`src/rtl/ibuf_pkg.sv`:
```
// Shared types and sizing for the instruction-buffer flow controller.
// Latency: n/a (declarations only).
// Backpressure: n/a.
package ibuf_pkg;

  localparam int DEPTH        = 8;  // buffer entries (pairs) per FIFO lane
  localparam int CNT_W        = 4;  // occupancy width, holds 0..DEPTH
  localparam int MAX_INFLIGHT = 4;  // outstanding fetch request limit
  localparam int INF_W        = 3;  // in-flight / drop width, holds 0..MAX_INFLIGHT

  typedef enum logic {
    RUN  = 1'b0,  // normal operation
    DROP = 1'b1   // discarding fetch returns that were in flight at a flush
  } state_t;

endpackage

```
`src/rtl/sat_updown_cnt.sv`:
```
// Saturating up/down counter with synchronous clear.
// Latency: count updates on the clock edge after inc/dec; o_ovf is combinational.
// Backpressure: none; o_ovf flags an increment that would pass MAX.
// Ports: clk, rst (async, active-high); i_clr sync clear; i_inc/i_dec step
//        requests (both together hold); o_cnt current count; o_ovf overflow.
module sat_updown_cnt #(
  parameter int W   = 4,
  parameter int MAX = 8
) (
  input  logic         clk,
  input  logic         rst,
  input  logic         i_clr,
  input  logic         i_inc,
  input  logic         i_dec,
  output logic [W-1:0] o_cnt,
  output logic         o_ovf
);

  localparam logic [W-1:0] MAXV = W'(MAX);

  logic [W-1:0] r_cnt;

  assign o_cnt = r_cnt;
  assign o_ovf = i_inc & ~i_dec & (r_cnt == MAXV);

  always_ff @(posedge clk or posedge rst) begin
    if (rst) begin
      r_cnt <= '0;
    end else if (i_clr) begin
      r_cnt <= '0;
    end else if (i_inc & ~i_dec) begin
      if (r_cnt != MAXV) r_cnt <= r_cnt + W'(1);
    end else if (i_dec & ~i_inc) begin
      if (r_cnt != '0) r_cnt <= r_cnt - W'(1);
    end
  end

endmodule

```
`src/rtl/ibuf_flow_ctrl.sv`:
```
// Credit-based flow controller for the dual-lane instruction buffer.
// Latency: push/pop/flush gating is combinational; counters update on the next edge.
// Backpressure: fetch_stall refuses fetch when credits (occupancy+inflight) or the
//               in-flight limit are exhausted, during a flush, and while dropping.
// Ports: clk, rst (async, active-high); flush_in, fetch_req, inst_valid_in,
//        decode_ready inputs; fetch_stall, buf_push_en, buf_pop_en, buf_flush,
//        buf_valid strobes; occupancy, inflight counts; proto_err sticky flag.
module ibuf_flow_ctrl
  import ibuf_pkg::*;
(
  input  logic             clk,
  input  logic             rst,
  input  logic             flush_in,
  input  logic             fetch_req,
  output logic             fetch_stall,
  input  logic             inst_valid_in,
  input  logic             decode_ready,
  output logic             buf_push_en,
  output logic             buf_pop_en,
  output logic             buf_flush,
  output logic             buf_valid,
  output logic [CNT_W-1:0] occupancy,
  output logic [INF_W-1:0] inflight,
  output logic             proto_err
);

  state_t           r_state, w_state_nxt;
  logic [INF_W-1:0] r_drop_cnt, w_drop_nxt;
  logic [INF_W-1:0] w_outstanding;
  logic [CNT_W:0]   w_credit;
  logic             w_run, w_fire, w_ret, w_pop, w_unexp;
  logic             w_occ_ovf, w_inf_ovf;
  logic             r_proto_err;

  assign w_run = (r_state == RUN);

  // Credit sum one bit wider than occupancy so it cannot wrap.
  assign w_credit = {1'b0, occupancy} + {{(CNT_W + 1 - INF_W){1'b0}}, inflight};

  assign fetch_stall = rst | flush_in | ~w_run
                     | (w_credit >= (CNT_W + 1)'(DEPTH))
                     | (inflight == INF_W'(MAX_INFLIGHT));
  assign w_fire = fetch_req & ~fetch_stall;

  // A return only counts when a request is actually outstanding.
  assign w_ret   = inst_valid_in & w_run & ~flush_in & (inflight != '0) & ~rst;
  assign w_pop   = decode_ready & (occupancy != '0) & w_run & ~flush_in & ~rst;
  assign w_unexp = inst_valid_in & w_run & (inflight == '0);

  // An overflowing return is dropped rather than pushed into a full lane.
  assign buf_push_en = w_ret & ~w_occ_ovf;
  assign buf_pop_en  = w_pop;
  assign buf_valid   = w_pop;
  assign buf_flush   = flush_in & ~rst;
  assign proto_err   = r_proto_err;

  sat_updown_cnt #(.W(CNT_W), .MAX(DEPTH)) u_occ_cnt (
    .clk   (clk),
    .rst   (rst),
    .i_clr (flush_in),
    .i_inc (w_ret),
    .i_dec (w_pop),
    .o_cnt (occupancy),
    .o_ovf (w_occ_ovf)
  );

  sat_updown_cnt #(.W(INF_W), .MAX(MAX_INFLIGHT)) u_inf_cnt (
    .clk   (clk),
    .rst   (rst),
    .i_clr (flush_in),
    .i_inc (w_fire),
    .i_dec (w_ret),
    .o_cnt (inflight),
    .o_ovf (w_inf_ovf)
  );

  // Requests still owed a return: tracked by inflight in RUN, by drop_cnt in DROP.
  assign w_outstanding = w_run ? inflight : r_drop_cnt;

  always_comb begin
    w_state_nxt = r_state;
    w_drop_nxt  = r_drop_cnt;
    if (flush_in) begin
      // A return arriving on the flush edge is already accounted for.
      if (w_outstanding != '0) w_drop_nxt = w_outstanding - INF_W'(inst_valid_in);
      else                     w_drop_nxt = '0;
      w_state_nxt = (w_drop_nxt != '0) ? DROP : RUN;
    end else if (!w_run && inst_valid_in) begin
      w_drop_nxt = r_drop_cnt - INF_W'(1);
      if (w_drop_nxt == '0) w_state_nxt = RUN;
    end
  end

  always_ff @(posedge clk or posedge rst) begin
    if (rst) begin
      r_state    <= RUN;
      r_drop_cnt <= '0;
    end else begin
      r_state    <= w_state_nxt;
      r_drop_cnt <= w_drop_nxt;
    end
  end

  always_ff @(posedge clk or posedge rst) begin
    if (rst) begin
      r_proto_err <= 1'b0;
    end else if (w_unexp | w_occ_ovf | w_inf_ovf) begin
      r_proto_err <= 1'b1;
    end
  end

endmodule

```
`config.mk`:
```
export PLATFORM = asap7
export DESIGN_NAME = ibuf_flow_ctrl
export DESIGN_NICKNAME = d
export VERILOG_FILES = /design/src/rtl/ibuf_pkg.sv /design/src/rtl/sat_updown_cnt.sv /design/src/rtl/ibuf_flow_ctrl.sv
export SDC_FILE = /design/constraint.sdc
export NUM_CORES = 1
export LEC_CHECK = 0
export ABC_CLOCK_PERIOD_IN_PS = 350
export BUFFER_PORTS_ARGS = -buffer_cell BUFx2_ASAP7_75t_R
export CAP_MARGIN = 20
export CORE_ASPECT_RATIO = 0.5
export CORE_UTILIZATION = 43
export CORNER = BC
export DETAILED_ROUTE_END_ITERATION = 10
export SLEW_MARGIN = 10
export SYNTH_ARGS = -nofsm -noshare
export SYNTH_HDL_FRONTEND = slang
export SYNTH_SLANG_ARGS = --single-unit
```
`constraint.sdc`:
```
# times in ps, capacitances in fF
create_clock -name clk -period 350 [get_ports clk]
set_input_delay 70 -clock clk [delete_from_list [all_inputs] [get_ports clk]]
set_output_delay 70 -clock clk [all_outputs]
set_load 0.5 [all_outputs]
```
==> results.py, run 1 <==
metrics = {
    "clock_tree": {
        "cts_made_buffers": 3,
        "cts_root_buf": "BUFx2",
        "h-tree-depth": 1,
        "ctsResizeCount": 0,
        "cts_sinks": 12,
        "cts_tree": "built",
        "clk_pin_slew_ps": 15,
        "clk_latency_ps": 30,
        "postCtsSetupBuffers": 0,
        "hold_buffers": 0,
        "clockBufferDepth": 2,
    },
    "final_layout": {
        "n_fill_cell": 229,
        "final_cell_mix": "BUFx2, AO21x1, INVx1",
        "final_common_cell": "BUFx2",
        "antenna_cells": 0,
        "drive_above_1_share_pct": 31.6,
        "area_growth_pct": 13.9,
        "stdcell_count": 206,
        "fin_nets": 184,
    },
    "critical_path": {
        "worst_path_most_repeated_cell": "NOR2x1",
        "crit_end": "buf_push_en",
        "path_cells": "AND3x1 > OR5x1 > NOR2x1 > AND5x1 > NOR2x1 > BUFx2",
        "crit_start": "u_inf_cnt.o_cnt[1]",
        "r2r_cells": 8,
        "start_kind": "register",
        "slowest_delay_ps": 66,
        "slowest_stage": "DFFASRHQNx1",
        "cp_data_required_time_ps": 280,
        "cp-end-kind": "output pin",
        "crit_arrival_ps": 241,
        "rrSetupSlack_ps": 69,
        "reg2reg_from": "u_inf_cnt.o_cnt[1]",
        "r2r-end": "u_occ_cnt.o_cnt[3]",
        "cp_max_fo": 9,
        "path_class": "reg2out",
    },
    "sta": {
        "setup-violations-final": 0,
        "period_minus_slack_ps": 311,
        "worstMarginPinSlew_ps": 64.8,
        "rsz0062_at_grt": "false",
        "slew_headroom_pct": 79.7,
        "finalHoldViolations": 0,
        "post-route-period-util_pct": 88.9,
        "max_freq_mhz": 3210,
        "report.final.slew_viol_count": 0,
        "setup_tns_ps": 0,
        "clock_skew_ps": 2.17,
    },
    "logic_synthesis": {
        "synth_seq_cells": 12,
        "syn_area_per_cell_um2": 0.118,
        "syn_inst": 147,
        "yosysWarnings": 1,
        "synth-seq-area-share_pct": 26.2,
        "synth_cell_types": 29,
        "syn_area_um2": 17.4,
    },
    "min_path": {
        "hold_start": "proto_err",
        "hold_path.class": "reg2reg",
    },
    "status": {
        "outcome": "complete, no violations",
    },
    "route": {
        "first_pass_iters": 4,
        "num_vias": 1387,
        "wl_m4_um": 20,
        "wl_m3_um": 154,
        "drt-m2-wl_um": 156,
        "postRouteAntennaNets": 0,
        "vias_per_cell": 6.73,
        "drtIter0Drc": 34,
        "wl_per_cell_um": 1.67,
        "wirelength_um": 345,
        "drc_errors": 0,
    },
    "floorplanning": {
        "num_rows": 16,
        "start_util_pct": 44.9,
        "fp.dieArea_um2": 71.4,
        "fp.coreArea_um2": 38.7,
        "fp.dieH_um": 6.50,
        "top_level_ports": 19,
        "die_w_um": 11.0,
    },
    "global_routing": {
        "grt_pass1_vias": 1249,
        "grt_max_degree": 17,
        "grt_overflow": 0,
        "grt_pass1_wl_um": 575,
        "grt_usage_pct": 6.18,
    },
    "place": {
        "place_inst": 203,
        "place_hpwl_um": 270,
        "port_buffers": 18,
        "gp_congestion": 0.526,
    },
    "pwr": {
        "p_int_uw": 146,
        "p_switching_uw": 105,
        "combPwrFrac_pct": 59.4,
        "p_leak_nw": 11.6,
        "p_per_area_nw_per_um2": 12700,
        "max-vdd-ir-drop_v": 0.00291,
        "pwr-share-seq_pct": 29.3,
        "clkPwrFrac_pct": 11.3,
        "switching_share_pct": 41.8,
    },
    "job": {
        "max-cap-violations": 0,
    },
}
## final cells by class
cell class	instances	area, µm²	share of cell area (%)
tie cells	12	0.525	2.65
well taps	32	0.933	4.71
repair buffers	25	1.92	9.71
flip-flops and latches	12	4.55	23.0
clock buffers	3	0.219	1.10
inverters	16	0.700	3.53
multi-input cells	106	11.0	55.3
## power groups by stage
| stage | registers [mW] | logic, mW | clock network [mW] |
|---|---|---|---|
| global route | 0.0754 | 0.156 | 0.0307 |
| detailed placement | 0.0748 | 0.149 | 0 |
| global placement | 0.0747 | 0.148 | 0 |
| floorplan | 0.0637 | 0.143 | 0 |
| finish | 0.0737 | 0.149 | 0.0283 |
| CTS | 0.0736 | 0.149 | 0.0288 |
## Yosys cell counts
library cell,instances,share of area (%)
NOR2x1,8,4.0
AO211x2,1,1.3
OR3x1,13,6.5
NAND3x1,1,0.92
XNOR2x2,5,4.6
BUFx6f,3,2.5
AND4x1,5,2.9
OA21x2,2,1.2
FAx1,2,2.3
AND2x2,10,5.0
AO22x1,2,1.5
AOI21x1,3,2.0
AO221x1,1,0.84
NAND2x1,7,3.5
AOI211x1,1,1.0
INVx1,16,4.0
OA211x2,5,3.4
BUFx2,8,3.4
TIEHIx1,1,0.25
MAJx2,1,0.75
AND5x1,3,2.0
OR4x1,4,2.3
BUFx4f,1,0.67
AO21x1,18,9.1
AOI22x1,1,0.84
OR2x2,3,1.5
DFFASRHQNx1,12,26
AND3x1,8,4.0
OR5x1,2,1.3
## registers in the layout, indices dropped and copies added (netlist names)
| register | count |
|---|---|
| r_state | 1 |
| r_drop_cnt | 3 |
| u_inf_cnt.o_cnt | 3 |
| u_occ_cnt.o_cnt | 4 |
| proto_err | 1 |
## through the flow
step	setup WS [ps]	area, µm²	hold slack (ps)	utilization [%]	power (mW)
finish	38.8	19.8	51.9	51.2	0.251
global route	31.2	19.8	54.6	51.2	0.262
CTS	40.2	19.8	52.4	51.2	0.251
detailed placement	51.3	19.6	52.2	50.6	0.223
global placement	54.5	19.6	51.3	50.6	0.223
floorplan	61.4	17.9	50.0	-	0.207
## worst max-delay path: cells and delay by family, from the launching register on
kind / cells / cell delay [ps]
buffers and inverters: 1 / 14
flip-flops: 1 / 66
AND/OR/NAND/NOR: 5 / 127
## logic make-up (layout without fill, tap and decap cells)
logic type	after synthesis	count (layout)	share of synthesized area, %
compound gates	34	34	21.1
xor+xnor	5	5	4.61
fa+ha+maj	3	3	3.10
buf+inv	28	44	10.6
flops	12	12	26.2
other cells	1	12	0.251
simple gates	64	64	34.2
## worst min-delay path by stage
| stage | to | depth (start not counted) |
|---|---|---|
| 4_1_cts | proto_err | 2 |
| 5_1_grt | proto_err | 2 |
| 3_5_place_dp | proto_err | 2 |
| 3_3_place_gp | proto_err | 2 |
| 6_report | proto_err | 2 |
| 2_1_floorplan | proto_err | 2 |
## routing by layer
layer,track usage [%],vias up,part of all wire (%)
M6,0,0,0
M2,15.8,762,45
M5,1.97,0,4.1
M4,1.95,17,5.8
M1,-,552,-
M7,0,-,0
M3,10.6,56,45
Power figures use the tool's default switching activity.
==> run 2, diff against run 1 <==
--- a/config.mk
+++ b/config.mk
@@ -6,12 +6,13 @@
 export NUM_CORES = 1
 export LEC_CHECK = 0
 export ABC_CLOCK_PERIOD_IN_PS = 350
-export BUFFER_PORTS_ARGS = -buffer_cell BUFx2_ASAP7_75t_R
+export BUFFER_PORTS_ARGS = -buffer_cell BUFx3_ASAP7_75t_R
 export CAP_MARGIN = 20
 export CORE_ASPECT_RATIO = 0.5
 export CORE_UTILIZATION = 43
 export CORNER = BC
 export DETAILED_ROUTE_END_ITERATION = 10
+export PLACE_DENSITY_LB_ADDON = 0.25
 export SLEW_MARGIN = 10
 export SYNTH_ARGS = -nofsm -noshare
 export SYNTH_HDL_FRONTEND = slang
==> run 2 against run 1 <==
Compared with the run above: cell count fell by 0.49%; power increased by 6.2%; routed wire length is 3.5% lower; sequential power rose by 0.9%; sequential share of layout area shrank 0.30 points; utilization rose by 0.68 points; global-route usage is 0.29 points lower; first-iteration DRC count shrank 2.9%; die area stayed put.
==> results.py, run 2 (synthesis gave the netlist of run 1 again) <==
metrics = {
    "sta": {
        "post-route-period-util_pct": 89.7,
        "worstMarginPinSlew_ps": 64.3,
        "rsz0062_at_grt": "false",
        "setup-violations-final": 0,
        "slew_headroom_pct": 79.9,
        "setup_tns_ps": 0,
        "period_minus_slack_ps": 314,
        "report.final.slew_viol_count": 0,
        "finalHoldViolations": 0,
        "clock_skew_ps": 1.99,
        "max_freq_mhz": 3180,
    },
    "critical_path": {
        "cp_max_fo": 9,
        "crit_start": "u_inf_cnt.o_cnt[2]",
        "start_kind": "register",
        "path_class": "reg2out",
        "cp_data_required_time_ps": 280,
        "reg2reg_from": "u_inf_cnt.o_cnt[2]",
        "cp-end-kind": "output pin",
        "crit_arrival_ps": 244,
    },
    "global_routing": {
        "grt_overflow": 0,
        "grt_pass1_vias": 1235,
        "grt_usage_pct": 5.89,
        "grt_pass1_wl_um": 550,
        "grt_max_degree": 23,
    },
    "floorplanning": {
        "start_util_pct": 44.9,
        "fp.coreArea_um2": 38.7,
        "num_rows": 16,
        "top_level_ports": 19,
        "die_w_um": 11.0,
        "fp.dieH_um": 6.50,
        "fp.dieArea_um2": 71.4,
    },
    "min_path": {
        "hold_path.class": "reg2reg",
        "hold_start": "proto_err",
    },
    "route": {
        "drtIter0Drc": 33,
        "num_vias": 1395,
        "vias_per_cell": 6.80,
        "drc_errors": 0,
        "wl_per_cell_um": 1.62,
        "wirelength_um": 333,
        "postRouteAntennaNets": 0,
        "first_pass_iters": 3,
    },
    "place": {
        "place_hpwl_um": 256,
        "place_area_um2": 19.7,
        "port_buffers": 18,
        "gp_congestion": 0.562,
        "place_inst": 201,
    },
    "final_layout": {
        "fin_area_um2": 20.1,
        "largest_reg_flops": 4,
        "n_fill_cell": 221,
        "regArea_um2": 4.55,
        "antenna_cells": 0,
        "stdcell_count": 205,
        "final_common_cell": "BUFx3",
        "final_core_util_pct": 51.8,
        "area_growth_pct": 15.4,
        "fin_nets": 182,
        "multi_input_area_um2": 11.0,
        "drive_above_1_share_pct": 31.2,
        "final_cell_mix": "BUFx3, AO21x1, INVx1",
    },
    "pwr": {
        "fin_total_pwr_uw": 267,
        "p_per_area_nw_per_um2": 13300,
        "p_leak_nw": 12.1,
        "max-vdd-ir-drop_v": 0.00352,
    },
    "job": {
        "max-cap-violations": 0,
    },
    "clock_tree": {
        "cts_sinks": 12,
        "cts_made_buffers": 3,
        "clk_pin_slew_ps": 18,
        "cts_tree": "built",
        "postCtsSetupBuffers": 0,
        "clockBufferDepth": 2,
        "ctsResizeCount": 0,
        "hold_buffers": 0,
        "clk_latency_ps": 31,
        "cts_root_buf": "BUFx2",
        "h-tree-depth": 1,
    },
    "status": {
        "outcome": "complete, no violations",
    },
}
## run 2: cell count changes in the layout (fill, tap and decap cells not counted), sizes merged
cell  change
BUF       -1
## run 2: routing by layer
layer	vias up	GRT usage, %	wire length, µm
M1	549	-	-
M2	736	14.9	140
M3	91	10.4	147
M4	19	1.45	27
M5	0	2.21	18
M6	0	0	0
M7	-	0	0
## run 2: final cells by class
class	instances	share of cell area [%]
Inverter	16	3.49
Timing Repair Buffer	23	10.0
Tap cell	32	4.65
Tie cell	12	2.61
Clock buffer	4	1.96
Multi-Input combinational cell	106	54.6
Sequential cell	12	22.7
## run 2: worst paths after layout
kind | end | slack [ps] | depth (start not counted)
max | buf_push_en | 36 | 6
min | proto_err | 51 | 2
max reg2reg | u_occ_cnt.o_cnt[3] | 67 | 8
min reg2reg | proto_err | 51 | 2
max in group asynchronous | r_state | 279 | 3
min in group asynchronous | u_inf_cnt.o_cnt[2] | 58 | 3
## run 2: worst max-delay path, stage by stage, from the launching register on
cell         delay [ps]
DFFASRHQNx1          67
AND3x1               24
OR5x1                38
NOR2x1               23
AND5x1               36
NOR2x1                9
BUFx3                13
## run 2: through the flow
step | hold WS [ps] | setup WS [ps]
after global routing | 54.1 | 26.9
after CTS | 51.9 | 35.8
after detailed placement | 51.8 | 54.3
after global placement | 51.4 | 56.6
after floorplan | 50.0 | 61.4
final | 51.3 | 35.9
## run 2: power by group
part	switching (mW)	internal (mW)	total, mW
clock network	0.0186	0.0243	0.0429
logic	0.0669	0.0829	0.150
registers	0.0213	0.0530	0.0744
==> run 3, diff against run 2 <==
--- a/config.mk
+++ b/config.mk
@@ -5,6 +5,7 @@
 export SDC_FILE = /design/constraint.sdc
 export NUM_CORES = 1
 export LEC_CHECK = 0
+export ABC_AREA = 1
 export ABC_CLOCK_PERIOD_IN_PS = 350
 export BUFFER_PORTS_ARGS = -buffer_cell BUFx3_ASAP7_75t_R
 export CAP_MARGIN = 20
==> run 3 against run 2 <==
Compared with the run above: utilization increased by 0.47 points; sequential cell count unchanged; critical path type unchanged; non-clock buffer count decreased by 5; clock skew increased by 0.10 ps; via count decreased by 6.7%; global-route usage decreased by 0.17 points; highest routed layer unchanged.
==> results.py, run 3 <==
metrics = {
    "status": {
        "outcome": "complete, no violations",
    },
    "sta": {
        "max_freq_mhz": 3040,
        "fin_ws_ps": 21.2,
        "worstMarginPinSlew_ps": 88.6,
        "setup_tns_ps": 0,
        "post-route-period-util_pct": 93.9,
        "report.final.slew_viol_count": 0,
        "slew_headroom_pct": 72.3,
        "setup-violations-final": 0,
        "finalHoldViolations": 0,
        "rsz0062_at_grt": "false",
        "clock_skew_ps": 2.09,
        "period_minus_slack_ps": 329,
    },
    "logic_synthesis": {
        "yosysTopAreaCellShare_pct": 24.8,
        "yosysWarnings": 1,
        "syn_area_per_cell_um2": 0.122,
        "syn_inst": 151,
        "synth_top_area_cell": "DFFASRHQNx1",
        "synth_cell_types": 28,
        "synth-seq-area-share_pct": 24.8,
        "synth_top_cells_by_area": "DFFASRHQNx1, NAND2x1, OAI21x1",
        "synth_ff_type": "DFFASRHQNx1",
        "synthArstFlopShare_pct": 100,
        "synth_seq_cells": 12,
        "synth.most_common_cell": "NAND2x1",
        "syn_area_um2": 18.4,
        "ys_top_cells_by_count": "NAND2x1, INVx1, NOR2x1",
    },
    "route": {
        "postRouteAntennaNets": 0,
        "drtIter0Drc": 15,
        "num_vias": 1302,
        "drc_errors": 0,
        "first_pass_iters": 2,
        "wl_per_cell_um": 1.54,
        "vias_per_cell": 6.29,
        "wirelength_um": 318,
    },
    "clock_tree": {
        "cts_tree": "built",
        "postCtsSetupBuffers": 0,
        "cts_root_buf": "BUFx2",
        "cts_sinks": 12,
        "hold_buffers": 0,
        "clk_pin_slew_ps": 18,
        "h-tree-depth": 1,
        "clk_latency_ps": 31,
        "clockBufferDepth": 2,
        "cts_made_buffers": 3,
        "ctsResizeCount": 0,
    },
    "pwr": {
        "p_switching_uw": 160,
        "clkPwrFrac_pct": 12.5,
        "p_int_uw": 182,
        "max-vdd-ir-drop_v": 0.00326,
        "switching_share_pct": 46.7,
        "p_per_area_nw_per_um2": 16500,
        "combPwrFrac_pct": 58.1,
        "pwr-share-seq_pct": 29.3,
        "p_leak_nw": 11.9,
    },
    "floorplanning": {
        "fp.coreArea_um2": 39.7,
        "top_level_ports": 19,
        "num_rows": 16,
        "fp.dieH_um": 6.62,
        "die_w_um": 11.2,
        "start_util_pct": 46.3,
        "fp.dieArea_um2": 74.5,
    },
    "place": {
        "gp_congestion": 0.519,
        "pre_cts_ws_ps": 49.1,
        "place_hpwl_um": 261,
        "port_buffers": 18,
    },
    "critical_path": {
        "cp_data_required_time_ps": 280,
        "start_kind": "register",
        "path_class": "reg2out",
        "crit_arrival_ps": 259,
        "cp_max_fo": 8,
        "cp-end-kind": "output pin",
    },
    "global_routing": {
        "grt_pass1_wl_um": 543,
        "use_m2_pct": 12.8,
        "grt_overflow": 0,
        "grt_max_degree": 13,
        "grt_usage_pct": 5.72,
        "busiest_layer": "M2",
        "gr-usage-m3_pct": 10.9,
        "grt_pass1_vias": 1255,
        "m4_usage_pct": 2.19,
    },
    "min_path": {
        "hold_path.class": "reg2reg",
    },
    "final_layout": {
        "n_fill_cell": 242,
        "final_cell_mix": "NAND2x1, INVx1, BUFx3",
        "final_common_cell": "NAND2x1",
        "largest_reg_flops": 4,
        "area_growth_pct": 12.9,
        "drive_above_1_share_pct": 26.3,
        "antenna_cells": 0,
        "fin_nets": 184,
    },
    "job": {
        "max-cap-violations": 0,
    },
}
==> run 3: cell types whose count changed in the layout (fill, tap and decap cells not counted), moves of 6 or more <==
cell,before,now
AND3x1,8,1
NOR2x1,8,17
OAI21x1,0,13
NAND2x1,7,20
AOI21x1,3,9
AO21x1,18,9
OR3x1,13,1
==> run 3: layout make-up <==
cell class	count	area [µm²]	share of cell area, %
multi-input combinational	107	11.7	56.4
sequential	12	4.55	21.9
timing repair buffer	18	1.57	7.59
inverter	22	1.06	5.13
tap	32	0.933	4.50
tie	12	0.525	2.53
clock buffer	4	0.394	1.90
==> run 3: layer usage <==
metal | wire length [µm] | up-vias
M4 | 23 | 13
M3 | 147 | 50
M5 | 12 | 0
M2 | 133 | 731
M7 | 0 | -
M1 | - | 508
M6 | 0 | 0
==> run 3: cell families (layout without fill, tap and decap cells) <==
| kind of cell | after synthesis | after routing | share of synthesized area [%] |
|---|---|---|---|
| adder cells (fa/ha/maj) | 2 | 2 | 2.22 |
| XOR/XNOR | 3 | 3 | 2.62 |
| AO/OA/AOI/OAI | 37 | 37 | 22.3 |
| flip-flops | 12 | 12 | 24.8 |
| other | 1 | 12 | 0.238 |
| buffers and inverters | 31 | 44 | 11.3 |
| AND/OR/NAND/NOR | 65 | 65 | 36.6 |
==> run 3: path summary, 6_finish.rpt <==
check / slack (ps) / start / endpoint / depth (start not counted)
max in group asynchronous: 277 / rst / u_inf_cnt.o_cnt[1] / 2
min in group asynchronous: 58 / rst / r_drop_cnt[2] / 2
worst min-delay path: 47 / r_drop_cnt[0] / r_drop_cnt[0] / 1
worst max register to register: 71 / r_state / u_occ_cnt.o_cnt[2] / 11
worst max-delay path: 21 / r_state / buf_push_en / 8
worst min register to register: 47 / r_drop_cnt[0] / r_drop_cnt[0] / 1
==> run 3: worst max-delay path, cell delays in order (launching register included) <==
cell         delay [ps]
DFFASRHQNx1          64
INVx2                19
NOR3x1               16
NAND2x1              10
AOI21x1              34
NOR3x1               35
NAND2x2              19
AND2x2               16
BUFx3                11
==> run 3: power by group through the flow <==
stage	Sequential, mW	Combinational, mW	Clock (mW)
final	0.100	0.199	0.0429
after CTS	0.101	0.200	0.0444
after global routing	0.102	0.208	0.0459
after global placement	0.101	0.199	0
after floorplan	0.0824	0.204	0
after detailed placement	0.102	0.199	0
==> run 3: per-stage QoR <==
stage / std cells / instance area, µm² / util [%] / total power, mW / hold WS (ps)
6_report: 207 / 20.7 / 52.3 / 0.342 / 46.6
5_1_grt: 207 / 20.7 / 52.3 / 0.356 / 47.0
4_1_cts: 207 / 20.7 / 52.3 / 0.345 / 46.3
3_5_place_dp: 203 / 20.4 / 51.3 / 0.301 / 46.1
3_3_place_gp: 203 / 20.4 / 51.3 / 0.300 / 45.5
2_1_floorplan: 162 / 18.9 / - / 0.286 / 43.8
